==> src/rtl/lift_pkg.sv <==
// Shared types and constants for the lift call scheduler.
package lift_pkg;

   typedef enum logic [2:0] {
      IDLE      = 3'd0,
      MOVE_UP   = 3'd1,
      MOVE_DOWN = 3'd2,
      DOOR      = 3'd3,
      FAULT     = 3'd4
   } lift_state_t;

   localparam logic DIR_UP   = 1'b1;
   localparam logic DIR_DOWN = 1'b0;

   localparam int NFLOORS_DEF = 8;

endpackage

==> src/rtl/lift_call_latch.sv <==
// Outstanding-call register with set/clear masking and above/below reductions.
module lift_call_latch
   import lift_pkg::*;
#(
   parameter int NFLOORS = NFLOORS_DEF,
   parameter int FLW     = $clog2(NFLOORS)
) (
   input  logic               clk,
   input  logic               rst,
   input  logic [NFLOORS-1:0] call_req,
   input  logic [FLW-1:0]     cur_floor,
   input  logic               ign_en,
   input  logic               clr_en,
   input  logic [FLW-1:0]     clr_idx,
   output logic [NFLOORS-1:0] pending,
   output logic               above,
   output logic               below,
   output logic               above_next,
   output logic               below_next
);

   logic [NFLOORS-1:0] set_mask;
   logic [NFLOORS-1:0] pending_nxt;
   int                 cf;

   // The door-entry clear is applied last so it beats a same-cycle call on that floor.
   always_comb begin
      set_mask = call_req;
      if (ign_en) set_mask[cur_floor] = 1'b0;
      pending_nxt = pending | set_mask;
      if (clr_en) pending_nxt[clr_idx] = 1'b0;
   end

   always_ff @(posedge clk) begin
      if (rst) pending <= '0;
      else     pending <= pending_nxt;
   end

   // above_next/below_next look past the floor the car is about to reach.
   always_comb begin
      cf         = int'(cur_floor);
      above      = 1'b0;
      below      = 1'b0;
      above_next = 1'b0;
      below_next = 1'b0;
      for (int i = 0; i < NFLOORS; i++) begin
         if (i > cf)     above      = above | pending[i];
         if (i < cf)     below      = below | pending[i];
         if (i > cf + 1) above_next = above_next | pending[i];
         if (i < cf - 1) below_next = below_next | pending[i];
      end
   end

endmodule

==> src/rtl/lift_call_scheduler.sv <==
// SCAN-ordered lift car sequencer with a movement watchdog and sticky fault.
module lift_call_scheduler
   import lift_pkg::*;
#(
   parameter int NFLOORS      = NFLOORS_DEF,
   parameter int MOVE_TIMEOUT = 64
) (
   input  logic                       clk,
   input  logic                       rst,
   input  logic [NFLOORS-1:0]         call_req,
   input  logic                       arrive,
   input  logic                       door_done,
   output logic                       move_up,
   output logic                       move_down,
   output logic                       door_open,
   output logic [$clog2(NFLOORS)-1:0] cur_floor,
   output logic [NFLOORS-1:0]         pending,
   output logic                       busy,
   output logic                       fault
);

   localparam int FLW = $clog2(NFLOORS);
   localparam int WDW = $clog2(MOVE_TIMEOUT + 1);
   localparam logic [FLW-1:0] TOP_FLOOR = FLW'(NFLOORS - 1);
   localparam logic [WDW-1:0] WD_LAST   = WDW'(MOVE_TIMEOUT - 1);

   lift_state_t    state, state_nxt;
   logic [FLW-1:0] floor_nxt;
   logic           dir_up, dir_nxt;
   logic [WDW-1:0] wdog;
   logic           above, below, above_next, below_next;
   logic           clr_en, ign_en;

   lift_call_latch #(.NFLOORS(NFLOORS), .FLW(FLW)) u_latch (
      .clk        (clk),
      .rst        (rst),
      .call_req   (call_req),
      .cur_floor  (cur_floor),
      .ign_en     (ign_en),
      .clr_en     (clr_en),
      .clr_idx    (floor_nxt),
      .pending    (pending),
      .above      (above),
      .below      (below),
      .above_next (above_next),
      .below_next (below_next)
   );

   // An arrive pulse beats a watchdog expiry in the same cycle.
   always_comb begin
      state_nxt = state;
      floor_nxt = cur_floor;
      dir_nxt   = dir_up;
      case (state)
         IDLE: begin
            if (pending[cur_floor]) begin
               state_nxt = DOOR;
            end else if (above && (dir_up || !below)) begin
               state_nxt = MOVE_UP;
               dir_nxt   = DIR_UP;
            end else if (below) begin
               state_nxt = MOVE_DOWN;
               dir_nxt   = DIR_DOWN;
            end
         end
         MOVE_UP: begin
            if (arrive) begin
               if (cur_floor == TOP_FLOOR) begin
                  state_nxt = IDLE;
               end else begin
                  floor_nxt = cur_floor + 1'b1;
                  if (pending[floor_nxt]) state_nxt = DOOR;
                  else if (above_next)    state_nxt = MOVE_UP;
                  else                    state_nxt = IDLE;
               end
            end else if (wdog == WD_LAST) begin
               state_nxt = FAULT;
            end
         end
         MOVE_DOWN: begin
            if (arrive) begin
               if (cur_floor == '0) begin
                  state_nxt = IDLE;
               end else begin
                  floor_nxt = cur_floor - 1'b1;
                  if (pending[floor_nxt]) state_nxt = DOOR;
                  else if (below_next)    state_nxt = MOVE_DOWN;
                  else                    state_nxt = IDLE;
               end
            end else if (wdog == WD_LAST) begin
               state_nxt = FAULT;
            end
         end
         DOOR: begin
            if (door_done) state_nxt = IDLE;
         end
         FAULT: state_nxt = FAULT;
         default: state_nxt = IDLE;
      endcase
      clr_en = (state_nxt == DOOR) && (state != DOOR);
      ign_en = (state == DOOR);
   end

   always_ff @(posedge clk) begin
      if (rst) begin
         state     <= IDLE;
         cur_floor <= '0;
         dir_up    <= DIR_UP;
         wdog      <= '0;
         move_up   <= 1'b0;
         move_down <= 1'b0;
         door_open <= 1'b0;
         busy      <= 1'b0;
         fault     <= 1'b0;
      end else begin
         state     <= state_nxt;
         cur_floor <= floor_nxt;
         dir_up    <= dir_nxt;
         if ((state == MOVE_UP || state == MOVE_DOWN) && state_nxt == state && !arrive)
            wdog <= wdog + 1'b1;
         else
            wdog <= '0;
         move_up   <= (state_nxt == MOVE_UP);
         move_down <= (state_nxt == MOVE_DOWN);
         door_open <= (state_nxt == DOOR);
         busy      <= (state_nxt != IDLE);
         fault     <= (state_nxt == FAULT);
      end
   end

endmodule

==> config.mk <==
export PLATFORM = ihp-sg13g2
export DESIGN_NAME = lift_call_scheduler
export DESIGN_NICKNAME = d
export VERILOG_FILES = /design/src/rtl/lift_pkg.sv /design/src/rtl/lift_call_latch.sv /design/src/rtl/lift_call_scheduler.sv
export SDC_FILE = /design/constraint.sdc
export NUM_CORES = 1
export LEC_CHECK = 0
export BUFFER_PORTS_ARGS = -buffer_cell sg13g2_buf_2
export CORE_MARGIN = 25
export CORE_UTILIZATION = 58
export DETAILED_ROUTE_END_ITERATION = 6
export GPL_ROUTABILITY_DRIVEN = 0
export GPL_TIMING_DRIVEN = 0
export PLACE_DENSITY = 0.92
export SYNTH_ARGS = -nofsm -noshare
export SYNTH_HDL_FRONTEND = slang
export SYNTH_SLANG_ARGS = --single-unit
==> constraint.sdc <==
create_clock -name clk -period 1.8 [get_ports clk]
set_input_delay 0.27 -clock clk [delete_from_list [all_inputs] [get_ports clk]]
set_output_delay 0.27 -clock clk [all_outputs]
set_load 0.05 [all_outputs]
==> results of run 1 <==
## repair_timing
action / CTS / global route
hold buffers: 0 / 0
setup buffers: 4 / 5
endpoints found under the setup margin: 8 / 13
cloned: 0 / 0
gates resized for setup: 3 / 9
pin swaps: 4 / 9
## metal layers
layer | GRT usage, % | share of wire, % | vias up
Metal1 | - | - | 913
Metal2 | 17.10 | 52 | 804
Metal3 | 8.258 | 40 | 132
Metal4 | 0.02943 | 7.5 | 4
Metal5 | 0 | 0.043 | -
## registers in the layout, indices dropped and copies added, names as in the netlist, 2 cells and up
register         count
wdog                 7
cur_floor            3
u_latch.pending      8
state                2
## worst max-delay path: stages (launching register included)
cell and delay, ns:
dfrbpq_2 0.21, buf_16 0.08, buf_8 0.08, or2_1 0.11, a221oi_1 0.21, nor2_1 0.10
or4_1 0.21, a221oi_1 0.21, a21oi_2 0.12, buf_8 0.10, a221oi_1 0.14
## worst max path at each step
stage               cells after the start  slack [ns]                    start                             to
finish                                 10        0.07  cur_floor[1]$_SDFF_PP0_  u_latch.pending[6]$_SDFF_PP0_
global placement                        8        0.09  cur_floor[1]$_SDFF_PP0_  u_latch.pending[6]$_SDFF_PP0_
CTS                                    10        0.02  cur_floor[1]$_SDFF_PP0_  u_latch.pending[6]$_SDFF_PP0_
floorplan                               8        0.20  cur_floor[1]$_SDFF_PP0_  u_latch.pending[0]$_SDFF_PP0_
global route                           10      -0.008  cur_floor[1]$_SDFF_PP0_  u_latch.pending[6]$_SDFF_PP0_
detailed placement                      9       -0.11  cur_floor[1]$_SDFF_PP0_  u_latch.pending[6]$_SDFF_PP0_
## power groups by stage
stage / clock network, mW / logic, mW / registers, mW
6_report: 0.231 / 0.420 / 0.857
2_1_floorplan: 0 / 0.234 / 0.919
5_1_grt: 0.256 / 0.454 / 0.860
4_1_cts: 0.235 / 0.405 / 0.856
3_3_place_gp: 0 / 0.375 / 0.865
3_5_place_dp: 0 / 0.392 / 0.866
## cells in the final DEF (no fill, tap or decap), types with 5 or more instances in the layout
| cell type | n |
|---|---|
| a21o_1 | 5 |
| a21oi_1 | 8 |
| a221oi_1 | 13 |
| and2_1 | 7 |
| buf_1 | 14 |
| buf_2 | 29 |
| buf_4 | 12 |
| dfrbpq_1 | 24 |
| inv_1 | 17 |
| nand2_1 | 12 |
| nand2b_1 | 9 |
| nor2_1 | 33 |
| nor2b_1 | 5 |
| nor3_1 | 12 |
| o21ai_1 | 19 |
| or2_1 | 5 |
| tiehi | 26 |
## cells by family (layout without fill, tap and decap cells)
group	Yosys count	count (layout)	share of synthesized area, %
compound gates	50	50	16.82
xor+xnor	6	6	2.639
buf+inv	27	78	8.961
flops	26	26	38.59
mux	8	8	6.432
other cells	1	26	0.2199
simple gates	100	100	26.33
## stage by stage
stage | power [mW] | instance area [um^2] | setup TNS (ns) | hold slack, ns
after global routing | 1.570 | 3959 | -0.01283 | 0.2611
after detailed placement | 1.258 | 3790 | -0.7623 | 0.3195
after global placement | 1.240 | 3718 | 0 | 0.3020
after CTS | 1.496 | 3917 | 0 | 0.2602
final | 1.507 | 3959 | 0 | 0.2620
after floorplan | 1.154 | 3482 | 0 | 0.2808
## final cells by class
class,instances,area [um^2],share of cell area [%]
Buffer,10,161.5,4.079
Clock buffer,5,72.58,1.833
Tie cell,26,188.7,4.766
Sequential cell,26,1277,32.26
Clock inverter,2,10.89,0.2750
Timing Repair Buffer,45,435.5,11.00
Inverter,16,88.91,2.246
Multi-Input combinational cell,164,1724,43.54
==> qor.yml, run 1 <==
outcome: "finished, final reports clean"
fin_crit_ns: 1.730
seq_area_frac_synth_pct: 38.59
critical_path_class: "register to register"
wl_metal2_mm: 3.630
rows: 19
wl_per_cell_um: 23.57
slew-limit-headroom_pct: 88.89
globalRouteOverflowTotal: 0
clk_latency_ns: 0.20
required_ns: 1.85
hpwl_mm: 5.438
cts_root_buf: "buf_4"
synth_area_um2: 3300
cts_tree: "built"
crit_path_start_kind: "register"
cts-buffers-inserted: 5
layout.nets: 306
seqPwrFrac_pct: 56.8
drtIter0Drc: 225
start_util_pct: 61.37
power.density_nw_per_um2: 380.7
r2r-start: "cur_floor[1]$_SDFF_PP0_"
hold_end: "u_latch.pending[2]$_SDFF_PP0_"
path_clk_slew_ns: 0.05
grt_first_pass_wirelength_mm: 10.80
ios: 28
cp_max_fo: 8
first_pass_iters: 4
htreeDepth: 2
dieArea_um2: 15730
switching_share_pct: 26.55
fin_util_pct: 73.62
grt_pass1_vias: 1703
end_kind: "register"
placedCellCount: 279
internal-power_mw: 1.107
core_um2: 5378
yosysWarnings: 1
synth_area_leaders: "dfrbpq_1, nor2_1, a221oi_1"
p_comb_share_pct: 27.8
taps: 0
port_buffers: 26
syn_avg_cell_area_um2: 15.14
grt_max_degree: 9
clockBufferDepth: 2
ys_ff_latch: 26
final_cells: 294
ys_types: 35
synth_top_area_share_pct: 38.59
whs_path_depth: 3
syn_inst: 218
fillers: 256
area_growth_pct: 19.96
synth_largest_area_cell: "dfrbpq_1"
routed_wl_mm: 6.929
min_from: "call_req[2]"
fmax_mhz: 578.1
yosysMostFrequentCell: "nor2_1"
vias_per_cell: 6.303
die_w_um: 125.4
setup_ws_ns: 0.07026
leakagePower_nw: 112.2
drive_gt1_share_pct: 19.05
synth_common_cells: "nor2_1, dfrbpq_1, o21ai_1"
tightestPinTransition_ns: 0.2787
ys.flop_type: "dfrbpq_1"
fin_skew_ns: 0.003062
drv_fanout: 0
cp_data_arrival_time_ns: 1.78
peakVddDrop_mv: 4.051
p_switching_uw: 400.2
maxSlewViolCount: 0
r2r_slack_ns: 0.07
post-place-ws_ns: -0.1110
via_count: 1853
clockPowerShare_pct: 15.3
final_hold_viol_count: 0
period_share_pct: 96.10
wl_metal3_mm: 2.772
route.metal4.wl_um: 522
timing.rr.end: "u_latch.pending[6]$_SDFF_PP0_"
antenna_found_initial: 0
setup_viol: 0
ant_nets: 0
rr_worst_depth: 10
track_usage_pct: 6.081
diodes: 0
die_h_um: 125.4
cap_violations: 0
hp-class: "input port to register"
drc: 0
clock-sinks: 26
No activity file was read; power rests on OpenSTA's default activity.
==> inputs of run 2 (changes only) <==
--- a/config.mk
+++ b/config.mk
@@ -6,12 +6,13 @@
 export NUM_CORES = 1
 export LEC_CHECK = 0
 export BUFFER_PORTS_ARGS = -buffer_cell sg13g2_buf_2
+export CAP_MARGIN = 25
 export CORE_MARGIN = 25
-export CORE_UTILIZATION = 58
+export CORE_UTILIZATION = 31
 export DETAILED_ROUTE_END_ITERATION = 6
 export GPL_ROUTABILITY_DRIVEN = 0
 export GPL_TIMING_DRIVEN = 0
-export PLACE_DENSITY = 0.92
+export PLACE_DENSITY = 0.58
 export SYNTH_ARGS = -nofsm -noshare
 export SYNTH_HDL_FRONTEND = slang
 export SYNTH_SLANG_ARGS = --single-unit
==> qor.yml, run 2 (synthesized netlist as in run 1, its figures left out) <==
fin_crit_ns: 1.652  # was 1.730 ns
grt_first_pass_wirelength_mm: 11.01  # was 10.80 mm
clockBufferDepth: 2  # unchanged
area_growth_pct: 19.35  # was 19.96%
ios: 28  # unchanged
taps: 0  # unchanged
cp_data_arrival_time_ns: 1.71  # was 1.78 ns
ant_nets: 0  # unchanged
setup_viol: 0  # unchanged
fmax_mhz: 605.4  # was 578.1 MHz
grt_setup_unrepaired: "no"
track_usage_pct: 4.146  # was 6.081%
grt_pass1_vias: 1764  # was 1703
cap_violations: 0  # unchanged
outcome: "finished, final reports clean"  # unchanged
grt_max_degree: 9  # unchanged
path_clk_slew_ns: 0.05  # about the same
maxSlewViolCount: 0  # unchanged
fin_skew_ns: 0.002546  # was 0.003062 ns
min_from: "call_req[7]"  # was call_req[2]
cts_hold_buf: 0  # unchanged
port_buffers: 26  # unchanged
routed_wl_mm: 7.070  # was 6.929 mm
crit_path_start_kind: "register"  # unchanged
final_cell_mix: "nor2_1, buf_2, tiehi"  # unchanged
tightestPinTransition_ns: 0.2616  # was 0.2787 ns
hold_ws_ns: 0.2665  # was 0.2620 ns
power.density_nw_per_um2: 382.4  # was 380.7 nW/um^2
drtIter0Drc: 129  # was 225
diodes: 0  # unchanged
die_w_um: 153.2  # was 125.4 um
largest_reg_flops: 8  # unchanged
seqCellArea_um2: 1277  # unchanged
hpwl_mm: 5.672  # was 5.438 mm
cts_tree: "built"  # unchanged
start_util_pct: 32.69  # was 61.37%
cts-buffers-inserted: 5  # unchanged
hp-class: "input port to register"  # unchanged
fillers: 667  # was 256
clock-sinks: 26  # unchanged
clk_latency_ns: 0.20  # about the same
crit_start: "cur_floor[1]$_SDFF_PP0_"  # unchanged
multi_input_area_um2: 1724  # unchanged
drv_fanout: 0  # unchanged
cp_max_fo: 8  # unchanged
rows: 26  # was 19
critical_path_class: "register to register"  # unchanged
largestRegisters: "u_latch.pending (8), wdog (7), cur_floor (3)"  # unchanged
core_um2: 10100  # was 5378 um^2
antenna_found_initial: 0  # unchanged
place_area_um2: 3790  # unchanged
peakVddDrop_mv: 3.086  # was 4.051 mV
vias_per_cell: 5.918  # was 6.303
htreeDepth: 2  # unchanged
fin_area_um2: 3939  # was 3959 um^2
required_ns: 1.86  # was 1.85 ns
cts_root_buf: "buf_4"  # unchanged
slew-limit-headroom_pct: 89.57  # was 88.89%
period_share_pct: 91.77  # was 96.10%
first_pass_iters: 4  # unchanged
drive_gt1_share_pct: 18.71  # was 19.05%
layout_commonest_cell: "nor2_1"  # unchanged
final_hold_viol_count: 0  # unchanged
dieArea_um2: 23460  # was 15730 um^2
leakagePower_nw: 397.2  # was 112.2 nW
r2r-start: "cur_floor[1]$_SDFF_PP0_"  # unchanged
via_count: 1740  # was 1853
globalRouteOverflowTotal: 0  # unchanged
end_kind: "register"  # unchanged
top_register: "u_latch.pending"  # unchanged
wl_per_cell_um: 24.05  # was 23.57 um
die_h_um: 153.2  # was 125.4 um
layout.nets: 306  # unchanged
drc: 0  # unchanged
run 2: critical path, cell delays in order, from the launching register on:
cell      delay (ns)
dfrbpq_2        0.20
buf_8           0.09
buf_8           0.08
buf_8           0.08
a221oi_1        0.20
nor2_1          0.09
or4_1           0.20
a221oi_1        0.20
a21oi_2         0.12
buf_8           0.10
a221oi_1        0.14
run 2: layer usage:
layer	part of all wire (%)	up-vias	wire length (um)	global-route usage [%]
Metal5	0	-	0	0
Metal4	2.9	0	207	0
Metal3	47	56	3353	7.161
Metal2	50	771	3509	9.682
Metal1	-	913	-	-
run 2: through the flow:
step           utilization [%]  total power, mW  setup WS, ns  instances  setup TNS (ns)
2_1_floorplan                -            1.154        0.2027        243               0
6_report                 39.02            1.506        0.1482        294               0
4_1_cts                  39.04            1.524      0.005614        292               0
3_5_place_dp             37.54            1.261       -0.1860        279          -1.347
5_1_grt                  39.02            1.585      0.003139        294               0
3_3_place_gp             36.83            1.251      0.006698        269               0
run 2: worst paths after layout:
| kind | end | slack [ns] | depth (start not counted) |
|---|---|---|---|
| worst max-delay path | u_latch.pending[3]$_SDFF_PP0_ | 0.15 | 10 |
| worst min-delay path | u_latch.pending[7]$_SDFF_PP0_ | 0.27 | 3 |
| worst max register to register | u_latch.pending[3]$_SDFF_PP0_ | 0.15 | 10 |
| worst min register to register | wdog[0]$_SDFF_PP0_ | 0.32 | 1 |
run 2: layout make-up:
| cell class | instances | share of cell area, % |
|---|---|---|
| Tie cell | 26 | 4.790 |
| Multi-Input combinational cell | 164 | 43.76 |
| Buffer | 9 | 3.178 |
| Clock inverter | 2 | 0.2764 |
| Inverter | 16 | 2.257 |
| Clock buffer | 5 | 1.842 |
| Sequential cell | 26 | 32.43 |
| Timing Repair Buffer | 46 | 11.47 |
run 2: power by group:
group,switching [mW],internal [mW]
Clock,0.131,0.106
Combinational,0.249,0.165
Sequential,0.0210,0.833
run 2: what timing repair did:
action	CTS	global route
gates cloned	0	0
endpoints found under the setup margin	12	13
setup buffers	6	4
pin swaps	6	9
gates resized for setup	3	10
==> inputs of run 3 (changes only) <==
--- a/config.mk
+++ b/config.mk
@@ -15,4 +15,5 @@
 export PLACE_DENSITY = 0.58
 export SYNTH_ARGS = -nofsm -noshare
 export SYNTH_HDL_FRONTEND = slang
+export SYNTH_HIERARCHICAL = 1
 export SYNTH_SLANG_ARGS = --single-unit
==> qor.yml, run 3 <==
setup_viol: 6  # was 0
path_cells: "buf_8, buf_2, buf_4, buf_2, buf_2, nor4_1, nor3_1, a221oi_1, and2_2, nor3_2, nor2b_2, a221oi_1"  # was buf_8, buf_8, buf_8, a221oi_1, nor2_1, or4_1, a221oi_1, a21oi_2, buf_8, a221oi_1
crit_top_cell: "buf_2"  # was buf_8
fin_area_um2: 4433  # was 3939 um^2
clk_latency_ns: 0.20  # about the same
leakagePower_nw: 410.2  # was 397.2 nW
final_hold_viol_count: 0  # unchanged
largestRegisters: "u_latch/pending (8), wdog (7), cur_floor (3)"  # was u_latch.pending (8), wdog (7), cur_floor (3)
slew-limit-headroom_pct: 89.84  # was 89.57%
synth_top_area_share_pct: 36.85  # was 38.59%
cts_root_buf: "buf_4"  # unchanged
synth_area_leaders: "dfrbpq_1, o21ai_1, a221oi_1"  # was dfrbpq_1, nor2_1, a221oi_1
hpwl_mm: 6.493  # was 5.672 mm
area_growth_pct: 28.24  # was 19.35%
ys_ff_latch: 26  # unchanged
drv_fanout: 0  # unchanged
setup_ws_ns: -0.03939  # was 0.1482 ns
cp_max_fo: 8  # unchanged
slowest_stage: "a221oi_1"  # was dfrbpq_2
cts_tree: "built"  # unchanged
grt_pass1_vias: 2137  # was 1764
fmax_mhz: 543.7  # was 605.4 MHz
cap_violations: 0  # unchanged
gr-max-usage-layer: "Metal2"  # unchanged
drc: 0  # unchanged
path_clk_slew_ns: 0.05  # about the same
grt_max_degree: 9  # unchanged
rows: 27  # was 26
fin_util_pct: 41.32  # was 39.02%
ios: 28  # unchanged
yosysMostFrequentCell: "o21ai_1"  # was nor2_1
synth_area_um2: 3456  # was 3300 um^2
fin_crit_ns: 1.839  # was 1.652 ns
taps: 0  # unchanged
routed_wl_mm: 8.448  # was 7.070 mm
layout.nets: 351  # was 306
syn_inst: 247  # was 218
drtIter0Drc: 154  # was 129
core_um2: 10730  # was 10100 um^2
hp-class: "input port to register"  # unchanged
clockBufferDepth: 2  # unchanged
clock-sinks: 26  # unchanged
place_area_um2: 3995  # was 3790 um^2
grt_first_pass_wirelength_mm: 13.64  # was 11.01 mm
cp_data_arrival_time_ns: 1.89  # was 1.71 ns
yosysWarnings: 4  # was 1
die_h_um: 155.6  # was 153.2 um
use_metal3_pct: 7.316  # was 7.161%
seqCellArea_um2: 1285  # was 1277 um^2
multi_input_area_um2: 1978  # was 1724 um^2
seq_area_frac_synth_pct: 36.85  # was 38.59%
largest_reg_flops: 8  # unchanged
fin_skew_ns: 0.005168  # was 0.002546 ns
vias_per_cell: 6.068  # was 5.918
cts-buffers-inserted: 5  # unchanged
layout_commonest_cell: "buf_2"  # was nor2_1
ant_nets: 0  # unchanged
dieArea_um2: 24210  # was 23460 um^2
syn_avg_cell_area_um2: 13.99  # was 15.14 um^2
end_kind: "register"  # unchanged
tightestPinTransition_ns: 0.2546  # was 0.2616 ns
port_buffers: 26  # unchanged
p_total_mw: 1.654  # was 1.506 mW
final_cell_mix: "buf_2, o21ai_1, buf_1"  # was nor2_1, buf_2, tiehi
drive_gt1_share_pct: 20.00  # was 18.71%
globalRouteOverflowTotal: 0  # unchanged
power.density_nw_per_um2: 373.1  # was 382.4 nW/um^2
die_w_um: 155.6  # was 153.2 um
violations: "setup timing"
fillers: 703  # was 667
maxSlewViolCount: 0  # unchanged
ys_types: 37  # was 35
gr-usage-metal4_pct: 0.07599  # was 0%
slowest_delay_ns: 0.22  # was 0.20 ns
critical_path_class: "register to register"  # unchanged
grt_setup_unrepaired: "yes"  # was no
via_count: 2063  # was 1740
r2r_slack_ns: -0.04  # was 0.15 ns
grt_util_metal2_pct: 12.99  # was 9.682%
track_usage_pct: 4.928  # was 4.146%
period_share_pct: 102.2  # was 91.77%
synth_common_cells: "o21ai_1, dfrbpq_1, nor2_1"  # was nor2_1, dfrbpq_1, o21ai_1
outcome: "finished with violations"  # was finished, final reports clean
htreeDepth: 2  # unchanged
top_register: "u_latch/pending"  # was u_latch.pending
ys.flop_type: "dfrbpq_1"  # unchanged
antenna_found_initial: 0  # unchanged
peakVddDrop_mv: 2.221  # was 3.086 mV
crit_path_start_kind: "register"  # unchanged
required_ns: 1.85  # was 1.86 ns
diodes: 0  # unchanged
start_util_pct: 32.22  # was 32.69%
wl_per_cell_um: 24.85  # was 24.05 um
synth_largest_area_cell: "dfrbpq_1"  # unchanged
first_pass_iters: 4  # unchanged
-- run 3: cell type report --
cell class              count  area share, %
clock inverters             2         0.2456
clock buffers               6          1.801
inverters                  18          2.415
plain buffers              10          2.947
repair buffers             61          14.74
multi-input cells         191          44.62
tie cells                  26          4.257
flip-flops and latches     26          28.98
-- run 3: timing repair --
action,4_1_cts,5_1_grt
setup buffers,14,4
hold endpoints to repair,0,0
gates resized for setup,34,6
endpoints found under the setup margin,16,12
pin swaps,18,12
hold buffers,0,0
cloned,0,0
-- run 3: final timing paths --
| check | startpoint | end | depth (start not counted) |
|---|---|---|---|
| worst max register to register | cur_floor[0]$_SDFF_PP0_ | u_latch/pending[3]$_SDFF_PP0_ | 12 |
| worst max-delay path | cur_floor[0]$_SDFF_PP0_ | u_latch/pending[3]$_SDFF_PP0_ | 12 |
| worst min-delay path | rst | u_latch/pending[4]$_SDFF_PP0_ | 2 |
| worst min register to register | wdog[0]$_SDFF_PP0_ | wdog[0]$_SDFF_PP0_ | 1 |
-- run 3: cell families after synthesis --
logic type / share of synthesized area (%)
AND/OR/NAND/NOR: 28.77
AO/OA/AOI/OAI: 21.04
buffers and inverters: 6.247
flip-flops: 36.85
XOR/XNOR: 2.940
multiplexers: 3.727
other: 0.4200
-- run 3: worst max-delay path, delay by kind of cell, from the launching register on --
kind | cells | cell delay (ns)
AND/OR/NAND/NOR | 5 | 0.62
flip-flops | 1 | 0.21
buffers and inverters | 5 | 0.47
AO/OA/AOI/OAI | 2 | 0.39
-- run 3: power by group --
| group | internal (mW) | switching (mW) |
|---|---|---|
| registers | 0.843 | 0.0319 |
| clock network | 0.113 | 0.135 |
| logic | 0.222 | 0.309 |
-- run 3: through the flow --
step           setup TNS [ns]  worst slack, ns  cells  hold slack (ns)
2_1_floorplan       -0.003550        -0.003550    271           0.2929
3_3_place_gp           -1.408          -0.1915    297           0.3248
3_5_place_dp           -3.576          -0.4437    314           0.3222
4_1_cts                     0         0.002640    336           0.2014
5_1_grt                -1.257          -0.1618    340           0.2039
6_report              -0.1555         -0.03939    340           0.2143
-- run 3: layer usage --
metal | vias to the layer above | wire length (um) | part of all wire, %
Metal1 | 1066 | - | -
Metal3 | 54 | 3439 | 41
Metal2 | 943 | 4667 | 55
Metal5 | - | 0 | 0
Metal4 | 0 | 342 | 4.0
